$ cat src/rtl/pending_encoder_4_2_pkg.sv
// Shared definitions for the pending encoder: output-stage state encoding,
// index-width helper and the one-hot clear mask used when an index is issued.
package encoder_pkg;

  typedef enum logic {
    EMPTY = 1'b0,
    FULL  = 1'b1
  } state_e;

  function automatic int clog2w(input int n);
    int r;
    r = 32'sd0;
    for (int i = 32'sd0; i < 32'sd8; i++) begin
      if ((32'sd1 << i) < n) r = i + 32'sd1;
    end
    return r;
  endfunction

  // Sized for the largest legal N; callers truncate to their own width.
  function automatic logic [7:0] onehot_clr(input int idx, input int n);
    logic [7:0] m;
    m = 8'd0;
    if (idx < n) m[idx] = 1'b1;
    return m;
  endfunction

endpackage

$ cat src/rtl/pending_encoder_4_2_if.sv
// Request/issue bundle of the pending encoder. The slave modport is the
// encoder side; the master modport is the requester/consumer side.
interface pending_encoder_4_2_if #(
  parameter int N = 4
);
  localparam int W = encoder_pkg::clog2w(N);

  logic         enable;
  logic [N-1:0] Input;
  logic         ready;
  logic [W-1:0] Output;
  logic         valid;
  logic [N-1:0] pending;
  logic         dropped;

  modport slave (
    input  enable, Input, ready,
    output Output, valid, pending, dropped
  );

  modport master (
    output enable, Input, ready,
    input  Output, valid, pending, dropped
  );
endinterface

$ cat src/rtl/pending_encoder_4_2_prio_select.sv
// Picks one set bit of pending_i. Default build: highest index first.
// With PENDING_ENCODER_RR_EN: first set bit at or above start_i, wrapping.
module prio_select #(
  parameter int N = 4,
  parameter int W = 2
) (
  input  logic [N-1:0] pending_i,
  input  logic [W-1:0] start_i,
  output logic         found_o,
  output logic [W-1:0] idx_o
);

  // Scan from the far end so the candidate closest to start_i is written last.
  always_comb begin
    found_o = 1'b0;
    idx_o   = {W{1'b0}};
    for (int k = N - 1; k >= 0; k--) begin
`ifdef PENDING_ENCODER_RR_EN
      if (pending_i[(int'(start_i) + k) % N]) begin
        found_o = 1'b1;
        idx_o   = W'((int'(start_i) + k) % N);
      end else begin
        found_o = found_o;
      end
`else
      if (pending_i[(int'(start_i) - k + N) % N]) begin
        found_o = 1'b1;
        idx_o   = W'((int'(start_i) - k + N) % N);
      end else begin
        found_o = found_o;
      end
`endif
    end
  end

endmodule

$ cat src/rtl/pending_encoder_4_2.sv
// Serialises sticky request bits into a valid/ready stream of binary indices.
// Optional round-robin selection: define PENDING_ENCODER_RR_EN.
module pending_encoder_4_2
  import encoder_pkg::*;
#(
  parameter int N = 4
) (
  input  logic                  clk,
  input  logic                  reset,
  pending_encoder_4_2_if.slave  bus
);

  localparam int W = clog2w(N);

  state_e       state_q;
  logic [N-1:0] pending_q;
  logic [N-1:0] pending_d;
  logic [W-1:0] out_q;
  logic         dropped_q;
  logic         dropped_d;

  logic         load_s;
  logic         found_s;
  logic         issue_s;
  logic [W-1:0] sel_s;
  logic [W-1:0] start_s;
  logic [N-1:0] req_s;
  logic [N-1:0] clr_s;

`ifdef PENDING_ENCODER_RR_EN
  logic [W-1:0] ptr_q;
  assign start_s = W'((int'(ptr_q) + 32'sd1) % N);
`else
  assign start_s = W'(N - 1);
`endif

  prio_select #(.N(N), .W(W)) u_sel (
    .pending_i (pending_q),
    .start_i   (start_s),
    .found_o   (found_s),
    .idx_o     (sel_s)
  );

  // Load decision, clear mask and next pending set; a fresh request beats the clear.
  always_comb begin
    case (state_q)
      EMPTY:   load_s = 1'b1;
      FULL:    load_s = bus.ready;
      default: load_s = 1'b1;
    endcase
    issue_s   = load_s && found_s;
    req_s     = bus.Input & {N{bus.enable}};
    if (issue_s) begin
      clr_s = N'(onehot_clr(int'(sel_s), N));
    end else begin
      clr_s = {N{1'b0}};
    end
    pending_d = (pending_q & ~clr_s) | req_s;
    dropped_d = |(req_s & pending_q & ~clr_s);
  end

  // Output-stage FSM plus the pending/dropped registers.
  always_ff @(posedge clk) begin
    if (reset) begin
      state_q   <= EMPTY;
      out_q     <= {W{1'b0}};
      pending_q <= {N{1'b0}};
      dropped_q <= 1'b0;
    end else begin
      pending_q <= pending_d;
      dropped_q <= dropped_d;
      if (load_s) begin
        if (found_s) begin
          state_q <= FULL;
          out_q   <= sel_s;
        end else begin
          state_q <= EMPTY;
        end
      end
    end
  end

`ifdef PENDING_ENCODER_RR_EN
  // Round-robin pointer remembers the last issued index.
  always_ff @(posedge clk) begin
    if (reset) begin
      ptr_q <= W'(N - 1);
    end else if (issue_s) begin
      ptr_q <= sel_s;
    end
  end
`endif

  assign bus.Output  = out_q;
  assign bus.valid   = (state_q == FULL);
  assign bus.pending = pending_q;
  assign bus.dropped = dropped_q;

endmodule

$ cat src/flat_wrapper.sv
// flat-port wrapper written by rule: the top's interface ports become plain ports
module pending_encoder_4_2_flat import encoder_pkg::*;
#(
  parameter int N = 4
)
  (clk, reset, bus_enable, bus_Input, bus_ready, bus_Output, bus_valid, bus_pending, bus_dropped);
  pending_encoder_4_2_if #(.N(N)) bus_i ();
  input  logic clk;
  input  logic reset;
  input wire logic [$bits(bus_i.enable)-1:0] bus_enable;
  input wire logic [$bits(bus_i.Input)-1:0] bus_Input;
  input wire logic [$bits(bus_i.ready)-1:0] bus_ready;
  output wire logic [$bits(bus_i.Output)-1:0] bus_Output;
  output wire logic [$bits(bus_i.valid)-1:0] bus_valid;
  output wire logic [$bits(bus_i.pending)-1:0] bus_pending;
  output wire logic [$bits(bus_i.dropped)-1:0] bus_dropped;
  assign bus_i.enable = bus_enable;
  assign bus_i.Input = bus_Input;
  assign bus_i.ready = bus_ready;
  assign bus_Output = bus_i.Output;
  assign bus_valid = bus_i.valid;
  assign bus_pending = bus_i.pending;
  assign bus_dropped = bus_i.dropped;
  pending_encoder_4_2 #(.N(N)) u_core (.clk(clk), .reset(reset), .bus(bus_i));
endmodule
$ cat config.mk
export PLATFORM = asap7
export DESIGN_NAME = pending_encoder_4_2_flat
export DESIGN_NICKNAME = d
export VERILOG_FILES = /design/src/rtl/pending_encoder_4_2_pkg.sv /design/src/rtl/pending_encoder_4_2_if.sv /design/src/rtl/pending_encoder_4_2_prio_select.sv /design/src/rtl/pending_encoder_4_2.sv /design/src/flat_wrapper.sv
export SDC_FILE = /design/constraint.sdc
export NUM_CORES = 1
export LEC_CHECK = 0
export BUFFER_PORTS_ARGS = -buffer_cell BUFx2_ASAP7_75t_R
export CORE_AREA = 1 1 5.1 5.3
export CORNER = TC
export DETAILED_ROUTE_END_ITERATION = 7
export DIE_AREA = 0 0 6.1 6.3
export PLACE_DENSITY = 0.65
export SLEW_MARGIN = 25
export SYNTH_ARGS = -nofsm -noshare
export SYNTH_HDL_FRONTEND = slang
export SYNTH_HIERARCHICAL = 1
export SYNTH_MINIMUM_KEEP_SIZE = 0
export SYNTH_SLANG_ARGS = --single-unit
$ cat constraint.sdc
# times in ps, capacitances in fF
create_clock -name clk -period 330 [get_ports clk]
set_input_delay 66 -clock clk [delete_from_list [all_inputs] [get_ports clk]]
set_output_delay 66 -clock clk [all_outputs]
set_load 1 [all_outputs]
=== Yosys cells after proc, flatten, opt, wreduce, memory -nomap -nowiden ===
Index checks and enable logic that the tools add are counted.

* Bitwise logic cells: 7
* Magnitude comparators: 2
* Muxes and demuxes: 12
* Reductions and logical operators: 4

{| class="wikitable"
|+ Operators with widths
! operator !! number
|-
| 4-bit AND || 4
|-
| 1-bit two-way mux || 7
|-
| 2-bit by 4-bit < comparator with 1-bit output, second input constant || 1
|-
| 2-bit two-way mux || 2
|-
| 4-bit two-way mux || 1
|-
| 4-bit inverter || 1
|-
| 4-bit OR || 1
|-
| 4-bit OR reduction || 1
|-
| 1-bit demux with 2-bit select || 1
|-
| 2-bit by 1-bit greater-or-equal comparator with 1-bit output, second input constant || 1
|-
| 1-bit logical AND || 2
|-
| 1-bit case mux with 2 select lines || 1
|-
| 2-bit AND reduction || 1
|-
| 1-bit inverter || 1
|}

* Input port bits: 8
* Bits in registers: 8

=== Longest topological paths before layout ===
Gate-level depths: netlist of the first run.

* Depth in word-level cells: 11
* Depth in mapped cells: 8

=== Modules after synthesis ===
Netlist of the first run, hierarchy kept.

{| class="wikitable"
|+ By module, submodules not included
! module !! cells each !! sequential area each (um2) !! times used !! area an instance (um2)
|-
| pending_encoder_4_2 || 42 || 2.333 || 1 || 5.190
|-
| prio_select || 15 || 0.000 || 1 || 1.341
|}

=== Least setup slack after synthesis of the first run ===
OpenSTA, ideal clock, no wires.

* Path kind: reg2reg
* Start point: register u_core.pending_q[3] (netlist: u_core/bus.pending[3])
* End point: register u_core.dropped_q (netlist: u_core/bus.dropped)
* Path buffers: 0
* Setup time: 20.1 ps
* Data required time: 309.9 ps
* Stages on the path, launching flop included: 9
* Setup slack: 39.3 ps
* Arrival time: 270.6 ps
* Cells stage by stage: DFFHQNx1 INVx1 OR2x2 AO22x1 AO221x1 OA211x2 AOI21x1 AO32x1 OA211x2

* Word-level cells in the longest chain between the ends: 9
* Elaborated cells between the ends (all ways): 13
* Those cells by class: order compare: 2; mux: 5; bitwise: 3; reduce/logical: 3

{| class="wikitable"
|+ RTL lines
! what !! line !! text
|-
| from (decl) || pending_encoder_4_2.sv:16 || <nowiki>logic [N-1:0] pending_q;</nowiki>
|-
| from (signal assigned) || pending_encoder_4_2.sv:67 || <nowiki>pending_q <= {N{1'b0}};</nowiki>
|-
| from (signal assigned) || pending_encoder_4_2.sv:70 || <nowiki>pending_q <= pending_d;</nowiki>
|-
| 2-bit two-way mux * || pending_encoder_4_2_prio_select.sv:26 || <nowiki>if (pending_i[(int'(start_i) - k + N) % N]) begin</nowiki>
|-
| named net u_core.sel_s[0] || pending_encoder_4_2.sv:25 || <nowiki>logic [W-1:0] sel_s;</nowiki>
|-
| 2-bit by 4-bit < comparator with 1-bit output (not written as such) / 2-bit by 1-bit greater-or-equal comparator with 1-bit output (equally long branches) || pending_encoder_4_2_pkg.sv:23 || <nowiki>if (idx < n) m[idx] = 1'b1;</nowiki>
|-
| 1-bit logical AND (not written as such) || pending_encoder_4_2_pkg.sv:23 ||
|-
| 1-bit two-way mux (not written as such) || pending_encoder_4_2_pkg.sv:23 ||
|-
| 1-bit demux with 2-bit select * || pending_encoder_4_2_pkg.sv:23 ||
|-
| 4-bit two-way mux * || pending_encoder_4_2.sv:53 || <nowiki>if (issue_s) begin</nowiki>
|-
| 4-bit inverter * || pending_encoder_4_2.sv:59 || <nowiki>dropped_d = |(req_s & pending_q & ~clr_s);</nowiki>
|-
| 4-bit AND * || pending_encoder_4_2.sv:59 ||
|-
| 4-bit OR reduction * || pending_encoder_4_2.sv:59 ||
|-
| to (signal assigned) || pending_encoder_4_2.sv:71 || <nowiki>dropped_q <= dropped_d;</nowiki>
|-
| to (decl) || pending_encoder_4_2.sv:19 || <nowiki>logic dropped_q;</nowiki>
|}

Mark *: on every way through the listed nets, which the timed path passes. The rest lies on a longest branch.
A chain may end at the register's enable or synchronous reset.

=== Worst setup path after layout of the first run ===
Same ends and word-level chain as after synthesis.

==> impl_metrics.yaml, run 1 <==
outcome:
  outcome: "finished clean"
clock_tree:
  cts-root-buf: "BUFx2"
  tritoncts: "built"
  htreeDepth: 1
  postCtsSetupBuffers: 0
  ctsHoldBuffers: 0
  clkSinkCount: 8
  path_clk_slew_ps: 15
  cts_buffers: 3
  clkLatencyLatePin_ps: 37
  cts_resized: 0
  clockBufferDepth: 2
pwr:
  powerDensity_nw_per_um2: 8710
  leakage_nw: 6.58
  ir_drop_mv: 2.12
floorplanning:
  die-area_um2: 38.4
  fp.coreArea_um2: 16.4
  die_w_um: 6.10
  initial_core_util_pct: 39.8
  pin_count: 16
  fp-row-count: 15
  die_h_um: 6.30
route:
  drtIter0Drc: 10
  wl_um: 123
  vias: 582
  drc: 0
  drt-pass1-iter-count: 2
  detail-route-antenna-nets: 0
  post_drt_wl_per_cell_um: 1.10
  via_per_inst: 5.20
global_routing:
  grt_pass1_vias: 537
  grt_use_total_pct: 4.43
  grt_pass1_wl_um: 213
  grt_max_degree: 9
  overflow: 0
timing:
  slew_violations: 0
  max-slew-margin-rel_pct: 83.8
  hold_ws_ps: 62.5
  setup_tns_ps: 0
  post-route-min-period_ps: 301
  setup_viol: 0
  max_freq_mhz: 3320
  rsz0062_at_grt: "false"
  final.setup_skew_ps: 1.96
  period_share_pct: 91.2
  final_hold_viol_count: 0
  tightest_slew_ps: 51.9
finish:
  diodes: 0
  syn_to_final_growth_pct: 38.2
  final_cell_mix: "BUFx2, INVx1, DFFHQNx1, TIEHIx1"
  fin_nets: 92
  multi_input_area_um2: 3.54
  final_common_cell: "BUFx2"
  fill_cells: 99
  final_cells: 112
  seqCellArea_um2: 2.33
  drive_gt1_share_pct: 36.6
placed_design:
  io_buffers: 15
  hpwl_um: 99
  gp_congestion: 0.474
  placedCellCount: 109
critical_path:
  cp-start-kind: "flop"
  cp_slowest_cell: "DFFHQNx1"
  worstPathCellList: "INVx1 -> OR2x2 -> AO22x1 -> AO221x1 -> OA211x2 -> AOI21x1 -> AO32x1 -> OA211x2"
  crit_fanout: 6
  worstSetupPathType: "reg2reg"
  worstPathArrival_ps: 326
  crit_required_ps: 355
  crit_path_end_kind: "flop"
  cp_slowest_stage_delay_ps: 58
  critical_path.most_common_cell: "OA211x2"
logic_synthesis:
  seq_area_frac_synth_pct: 35.7
  synthXorXnorAreaFrac_pct: 0
  synthSimpleGateAreaFrac_pct: 19.0
  synth_compound_area_share_pct: 35.3
  yosysWarningCount: 34
  avgSynthCellArea_um2: 0.115
  synth_comb_area_leader: "compound AO/OA/AOI/OAI gates"
  synth_cell_type_count: 18
  syn_inst: 57
  syn_area_um2: 6.53
  ys_seq_elements: 8
  synth_fa_ha_area_share_pct: 0
job:
  max-cap-violations: 0
hold_path:
  hold_path_class: "in2reg"
-- layer usage --
| layer | routed length (um) | GRT usage, % |
|---|---|---|
| M2 | 47 | 9.65 |
| M3 | 53 | 7.00 |
| M4 | 12 | 2.18 |
| M5 | 10 | 3.37 |
| M6 | 0 | 0 |
| M7 | 0 | 0 |
-- logic make-up after synthesis --
kind of cell	after synthesis
AO/OA/AOI/OAI	20
other	1
AND/OR/NAND/NOR	14
buffers and inverters	14
flip-flops	8
-- worst paths after layout --
check,startpoint,to,slack [ps],cells past startpoint
setup / recovery,u_core/bus.pending[3]$_SDFF_PP0_,u_core/bus.dropped$_SDFF_PP0_,29,8
setup reg to reg,u_core/bus.pending[3]$_SDFF_PP0_,u_core/bus.dropped$_SDFF_PP0_,29,8
hold reg to reg,u_core/bus.Output[0]$_SDFFE_PP0P_,u_core/bus.Output[0]$_SDFFE_PP0P_,83,2
hold / removal,bus_ready,u_core/bus.valid$_SDFFE_PP0P_,62,3
-- cell type report --
class,instances,share of cell area (%)
clock buffer,3,2.42
inverter,14,6.79
multi-input combinational,34,39.3
sequential,8,25.8
tap,30,9.69
tie,8,3.88
timing repair buffer,15,12.1
-- cell usage after synthesis, drive strengths merged --
cell type	count	area [um^2]
AOI21	3	0.350
NAND2	2	0.175
AO32	2	0.233
AND2	5	0.437
OR4	1	0.102
OAI21	2	0.233
NOR2	1	0.0875
DFFHQN	8	2.33
AO21	3	0.262
OR2	1	0.0875
INV	14	0.612
AND3	1	0.0875
OA21	1	0.102
AO221	1	0.146
TIEHI	1	0.0437
OA211	5	0.583
AO22	3	0.394
OR3	3	0.262
-- metrics by stage --
stage	setup WS [ps]	total power, mW	cell area, um^2	util (%)
global route	19.6	0.0818	9.03	55.0
global placement	30.1	0.0606	8.81	53.7
finish	29.2	0.0786	9.03	55.0
detailed placement	28.5	0.0607	8.81	53.7
floorplan	39.3	0.0542	6.84	-
CTS	31.0	0.0791	9.03	55.0
-- state kept, by name, indices dropped and copies added, names as in the netlist --
| name | count |
|---|---|
| u_core/bus.dropped | 1 |
| u_core/bus.valid | 1 |
| u_core/bus.pending | 4 |
| u_core/bus.Output | 2 |
-- worst max-delay path: cells and delay by family (launching register included) --
| family | cells | cell delay, ps |
|---|---|---|
| AO/OA/AOI/OAI | 6 | 177 |
| flip-flops | 1 | 58 |
| AND/OR/NAND/NOR | 1 | 29 |
| buffers and inverters | 1 | 24 |
-- where the power goes --
| part | switching, mW | total (mW) | internal, mW |
|---|---|---|---|
| Sequential | 0.00196 | 0.0348 | 0.0328 |
| Clock | 0.00945 | 0.0187 | 0.00929 |
| Combinational | 0.0124 | 0.0251 | 0.0127 |
| Total | 0.0238 | 0.0786 | 0.0548 |
Power figures use the tool's default switching activity.
==> run 2, diff against run 1 <==
ABC_AREA = 1   (was not set)
CORE_AREA = not set   (was 1 1 5.1 5.3)
CORE_MARGIN = 1   (was not set)
CORE_UTILIZATION = 55   (was not set)
DIE_AREA = not set   (was 0 0 6.1 6.3)
PLACE_DENSITY = 0.81   (was 0.65)
==> run 2 against run 1 <==
Clock-buffer cell count stayed put. Largest cell class unchanged. Clock power about the same. Largest power group is now combinational cells. Synthesized area up 76%. Synthesized cell count rose by 88%. Critical path depth rose by 3. Die area grew 12%. Utilization rose by 17 points. Sequential share of layout area is 9.3 points lower.
==> impl_metrics.yaml, run 2 <==
outcome:
  outcome: "finished clean"
route:
  drtIter0Drc: 8
  wl_m3_um: 86
  drc: 0
  wl_m4_um: 18
  wirelength_m2_um: 69
  via_per_inst: 4.87
  vias: 814
  drt-pass1-iter-count: 2
  detail-route-antenna-nets: 0
  post_drt_wl_per_cell_um: 1.06
  wl_um: 177
finish:
  multi_input_area_um2: 8.03
  final_common_cell: "NOR2x1"
  syn_to_final_growth_pct: 23.0
  fin_nets: 145
  largest_register_ffs: 4
  fill_cells: 122
  diodes: 0
  drive_gt1_share_pct: 34.8
  postLayoutCellArea_um2: 14.1
  final_cell_mix: "NOR2x1, BUFx2, NAND2x1, INVx1"
  seqCellArea_um2: 2.33
critical_path:
  r2r-end: "u_core/bus.dropped$_SDFF_PP0_"
  r2r_start: "u_core/bus.pending[0]$_SDFF_PP0_"
  cp-start-kind: "flop"
  worstSetupPathType: "reg2reg"
  worstPathArrival_ps: 325
  crit_path_end_kind: "flop"
  r2r_slack_ps: 32
  crit_start: "u_core/bus.pending[0]$_SDFF_PP0_"
  crit_fanout: 8
  crit_required_ps: 357
  rr_worst_depth: 11
pwr:
  ir_drop_mv: 3.23
  leakage_nw: 11.4
  power.total_uw: 102
  powerDensity_nw_per_um2: 7210
timing:
  setup_tns_ps: 0
  setup_viol: 0
  post-route-min-period_ps: 298
  tightest_slew_ps: 81.5
  slew_violations: 0
  rsz0062_at_grt: "false"
  final_hold_viol_count: 0
  final.setup_skew_ps: 2.32
  period_share_pct: 90.3
  max_freq_mhz: 3350
  max-slew-margin-rel_pct: 74.5
placed_design:
  gp_congestion: 0.476
  placed_area_um2: 13.9
  hpwl_um: 147
  io_buffers: 15
global_routing:
  grt_max_degree: 11
  grt_use_total_pct: 5.90
  overflow: 0
  grt_pass1_vias: 864
  grt_pass1_wl_um: 323
floorplanning:
  fp.coreArea_um2: 19.6
  die_h_um: 6.57
  pin_count: 16
  die_w_um: 6.57
  fp-row-count: 16
  initial_core_util_pct: 58.6
  die-area_um2: 43.2
clock_tree:
  clkLatencyLatePin_ps: 37
  cts_buffers: 3
  cts-root-buf: "BUFx2"
  postCtsSetupBuffers: 0
  cts_resized: 0
  tritoncts: "built"
  path_clk_slew_ps: 16
  htreeDepth: 1
  clkSinkCount: 8
  clockBufferDepth: 2
  ctsHoldBuffers: 0
logic_synthesis:
  ys_seq_elements: 8
  ys.flop_type: "DFFHQNx1"
  synth_area_leader_cell: "DFFHQNx1"
  seq_area_frac_synth_pct: 20.3
  synth_cell_type_count: 18
  synth_area_leaders: "DFFHQNx1, NOR2x1, NAND2x1"
  avgSynthCellArea_um2: 0.107
  synth_most_common_cell: "NOR2x1"
  yosysWarningCount: 34
  async_flop_share_pct: 0
  yosysTopAreaCellShare_pct: 20.3
  synthTopCellsByCount: "NOR2x1, NAND2x1, INVx1, DFFHQNx1"
  syn_inst: 107
  syn_area_um2: 11.5
hold_path:
  hold_depth: 2
  timing.hold.worst.start: "reset"
  hold_path_end: "u_core/bus.dropped$_SDFF_PP0_"
  hold_path_class: "in2reg"
job:
  max-cap-violations: 0
[run 2: cell types whose count changed in the layout (fill, tap and decap cells not counted), moves of 3 or more]
cell     delta
AO21x1      -3
AO22x1      -3
AOI21x1     +4
BUFx3       +4
NAND2x1    +16
NAND2x2     +4
NOR2x1     +22
NOR2x2      +4
OA211x2     -3
OA21x2      +4
OAI21x1     +3
[run 2: report_power, final]
part | switching, mW | leakage [nW] | internal [mW]
registers | 0.00220 | 1.81 | 0.0332
clock network | 0.00934 | 0.205 | 0.00929
logic | 0.0282 | 9.37 | 0.0196
total | 0.0397 | 11.4 | 0.0621
[run 2: worst max path at each step]
stage	endpoint	slack, ps	cells after the start
2_1_floorplan	u_core/bus.dropped$_SDFF_PP0_	29	12
4_1_cts	u_core/bus.dropped$_SDFF_PP0_	33	11
3_5_place_dp	u_core/bus.dropped$_SDFF_PP0_	28	11
3_3_place_gp	u_core/bus.dropped$_SDFF_PP0_	29	11
6_report	u_core/bus.dropped$_SDFF_PP0_	32	11
5_1_grt	u_core/bus.dropped$_SDFF_PP0_	20	14
[run 2: through the flow]
stage	hold WS [ps]	instances	utilization [%]	worst slack [ps]
2_1_floorplan	60.7	114	-	29.0
3_3_place_gp	75.5	164	71.0	29.2
3_5_place_dp	75.8	164	71.0	28.2
4_1_cts	38.0	167	72.1	32.7
5_1_grt	37.5	167	72.1	20.2
6_report	38.3	167	72.1	31.9
[run 2: logic make-up (layout without fill, tap and decap cells)]
group	Yosys count	count (layout)	share of synthesized area (%)
flops	8	8	20.3
compound gates	19	19	18.7
buf+inv	19	40	9.39
simple gates	58	58	48.2
xor+xnor	2	2	3.05
other cells	1	8	0.381
[run 2: worst max-delay path: stages (launching register included)]
cell,delay [ps]
DFFHQNx1,57
INVx1,14
AND2x2,25
NOR2x1,20
AND2x2,27
INVx1,8
OR3x1,32
OAI21x1,26
NOR2x1,31
NOR2x1,17
NOR2x1,16
AOI21x1,12
[run 2: per-layer routing]
metal	global-route usage [%]	vias to the layer above	part of all wire, %
M1	-	368	-
M2	11.0	411	39
M3	12.2	29	49
M4	4.26	6	10
M5	1.32	0	2.3
M6	0	0	0
M7	0	-	0
[run 2: area by class of cell]
type,instances,area share [%]
repair buffers,19,10.2
clock buffers,3,1.55
inverters,18,5.78
well taps,32,6.60
flip-flops and latches,8,16.5
tie cells,8,2.48
multi-input cells,79,56.9
==> run 3, diff against run 2 <==
PLACE_DENSITY = 0.8   (was 0.81)
==> run 3 against run 2 <==
Worst setup slack got worse by 2.0 ps. Cell area unchanged. Clock power about the same. Combinational power barely moved. Maximum frequency is 0.67% lower. Critical path type unchanged. Register-to-register slack lost 2 ps. Largest cell class unchanged. First-iteration DRC count shrank 63%. Sequential share of layout area unchanged. Sequential power is essentially flat.
==> impl_metrics.yaml, run 3 (synthesis results as in run 2) <==
clock_tree:
  tritoncts: "built"
  htreeDepth: 1
  path_clk_slew_ps: 16
  clockBufferDepth: 2
  cts-root-buf: "BUFx2"
  cts_buffers: 3
  clkSinkCount: 8
  postCtsSetupBuffers: 0
  clkLatencyLatePin_ps: 38
  cts_resized: 0
  ctsHoldBuffers: 0
global_routing:
  overflow: 0
  grt_pass1_wl_um: 325
  grt_pass1_vias: 871
  grt_max_degree: 11
  grt_use_total_pct: 6.04
pwr:
  power.total_uw: 102
  power_frac_seq_pct: 34.7
  swShare_pct: 39.1
  leakage_nw: 11.4
  pwr-share-clk_pct: 18.6
  combPwrFrac_pct: 46.7
  power.switching_uw: 39.9
  ir_drop_mv: 2.12
  internal_power_uw: 62.1
  powerDensity_nw_per_um2: 7210
route:
  post_drt_wl_per_cell_um: 1.04
  wl_um: 174
  vias: 823
  via_per_inst: 4.93
  drt-pass1-iter-count: 2
  detail-route-antenna-nets: 0
  drtIter0Drc: 3
  drc: 0
critical_path:
  r2r_slack_ps: 30
  worstPathArrival_ps: 328
  worstSetupPathType: "reg2reg"
  r2r_start: "u_core/bus.pending[0]$_SDFF_PP0_"
  crit_fanout: 8
  cp-start-kind: "flop"
  crit_path_end_kind: "flop"
  rr_worst_depth: 11
  crit_required_ps: 358
  r2r-end: "u_core/bus.dropped$_SDFF_PP0_"
hold_path:
  hold_path_end: "u_core/bus.dropped$_SDFF_PP0_"
  hold_path_class: "in2reg"
  timing.hold.worst.start: "reset"
  hold_depth: 2
timing:
  period_share_pct: 90.9
  setup_viol: 0
  final.setup_skew_ps: 2.69
  final_hold_viol_count: 0
  hold_ws_ps: 36.5
  max_freq_mhz: 3330
  post-route-min-period_ps: 300
  tightest_slew_ps: 79.4
  slew_violations: 0
  rsz0062_at_grt: "false"
  setup_tns_ps: 0
  max-slew-margin-rel_pct: 75.2
floorplanning:
  die_w_um: 6.57
  pin_count: 16
  die_h_um: 6.57
  initial_core_util_pct: 58.6
  fp.coreArea_um2: 19.6
  fp-row-count: 16
  die-area_um2: 43.2
finish:
  drive_gt1_share_pct: 34.8
  final_cell_mix: "NOR2x1, BUFx2, NAND2x1, INVx1"
  syn_to_final_growth_pct: 23.0
  diodes: 0
  final_common_cell: "NOR2x1"
  fin_nets: 145
  largest_register_ffs: 4
placed_design:
  io_buffers: 15
  gp_congestion: 0.483
  hpwl_um: 154
job:
  max-cap-violations: 0
outcome:
  outcome: "finished clean"
## run 3: cell counts in the layout (fill, tap and decap cells not counted)
No cell type changed its count.
## run 3: how the worst max path moves through the flow
| stage | startpoint | endpoint | cells after the start |
|---|---|---|---|
| 2_1_floorplan | u_core/bus.pending[2]$_SDFF_PP0_ | u_core/bus.dropped$_SDFF_PP0_ | 12 |
| 3_3_place_gp | u_core/bus.pending[0]$_SDFF_PP0_ | u_core/bus.dropped$_SDFF_PP0_ | 11 |
| 3_5_place_dp | u_core/bus.pending[0]$_SDFF_PP0_ | u_core/bus.dropped$_SDFF_PP0_ | 11 |
| 4_1_cts | u_core/bus.pending[0]$_SDFF_PP0_ | u_core/bus.dropped$_SDFF_PP0_ | 11 |
| 5_1_grt | u_core/bus.pending[0]$_SDFF_PP0_ | u_core/bus.dropped$_SDFF_PP0_ | 11 |
| 6_report | u_core/bus.pending[0]$_SDFF_PP0_ | u_core/bus.dropped$_SDFF_PP0_ | 11 |
## run 3: power by group through the flow
stage | logic [mW] | registers (mW) | clock network (mW)
final | 0.0476 | 0.0354 | 0.0189
after global routing | 0.0506 | 0.0356 | 0.0198
after CTS | 0.0475 | 0.0354 | 0.0190
after detailed placement | 0.0473 | 0.0362 | 0
after global placement | 0.0471 | 0.0362 | 0
after floorplan | 0.0395 | 0.0360 | 0
## run 3: cell type report
class | instances | area [um^2]
multi-input cells | 79 | 8.03
fillers | 123 | 5.47
flip-flops and latches | 8 | 2.33
repair buffers | 19 | 1.44
well taps | 32 | 0.933
inverters | 18 | 0.816
tie cells | 8 | 0.350
clock buffers | 3 | 0.219
## run 3: metrics by stage
stage	util, %	cell area [um^2]	cells	setup slack (ps)
floorplan	-	11.8	114	29.0
global placement	71.0	13.9	164	26.9
detailed placement	71.0	13.9	164	24.7
CTS	72.1	14.1	167	29.6
global route	72.1	14.1	167	16.0
finish	72.1	14.1	167	29.9
## run 3: layer usage
layer / vias up / wire (um) / GRT usage, %
M7: - / 0 / 0
M6: 0 / 0 / 0
M1: 367 / - / -
M2: 416 / 66 / 11.5
M5: 0 / 7 / 2.43
M3: 29 / 83 / 11.5
M4: 11 / 17 / 4.26
## run 3: critical path: stages, from the launching register on
cell and delay (ps):
DFFHQNx1 57, INVx1 15, AND2x2 26, NOR2x1 20
AND2x2 28, INVx1 8, OR3x1 32, OAI21x1 26
NOR2x1 31, NOR2x1 17, NOR2x1 15, AOI21x1 12
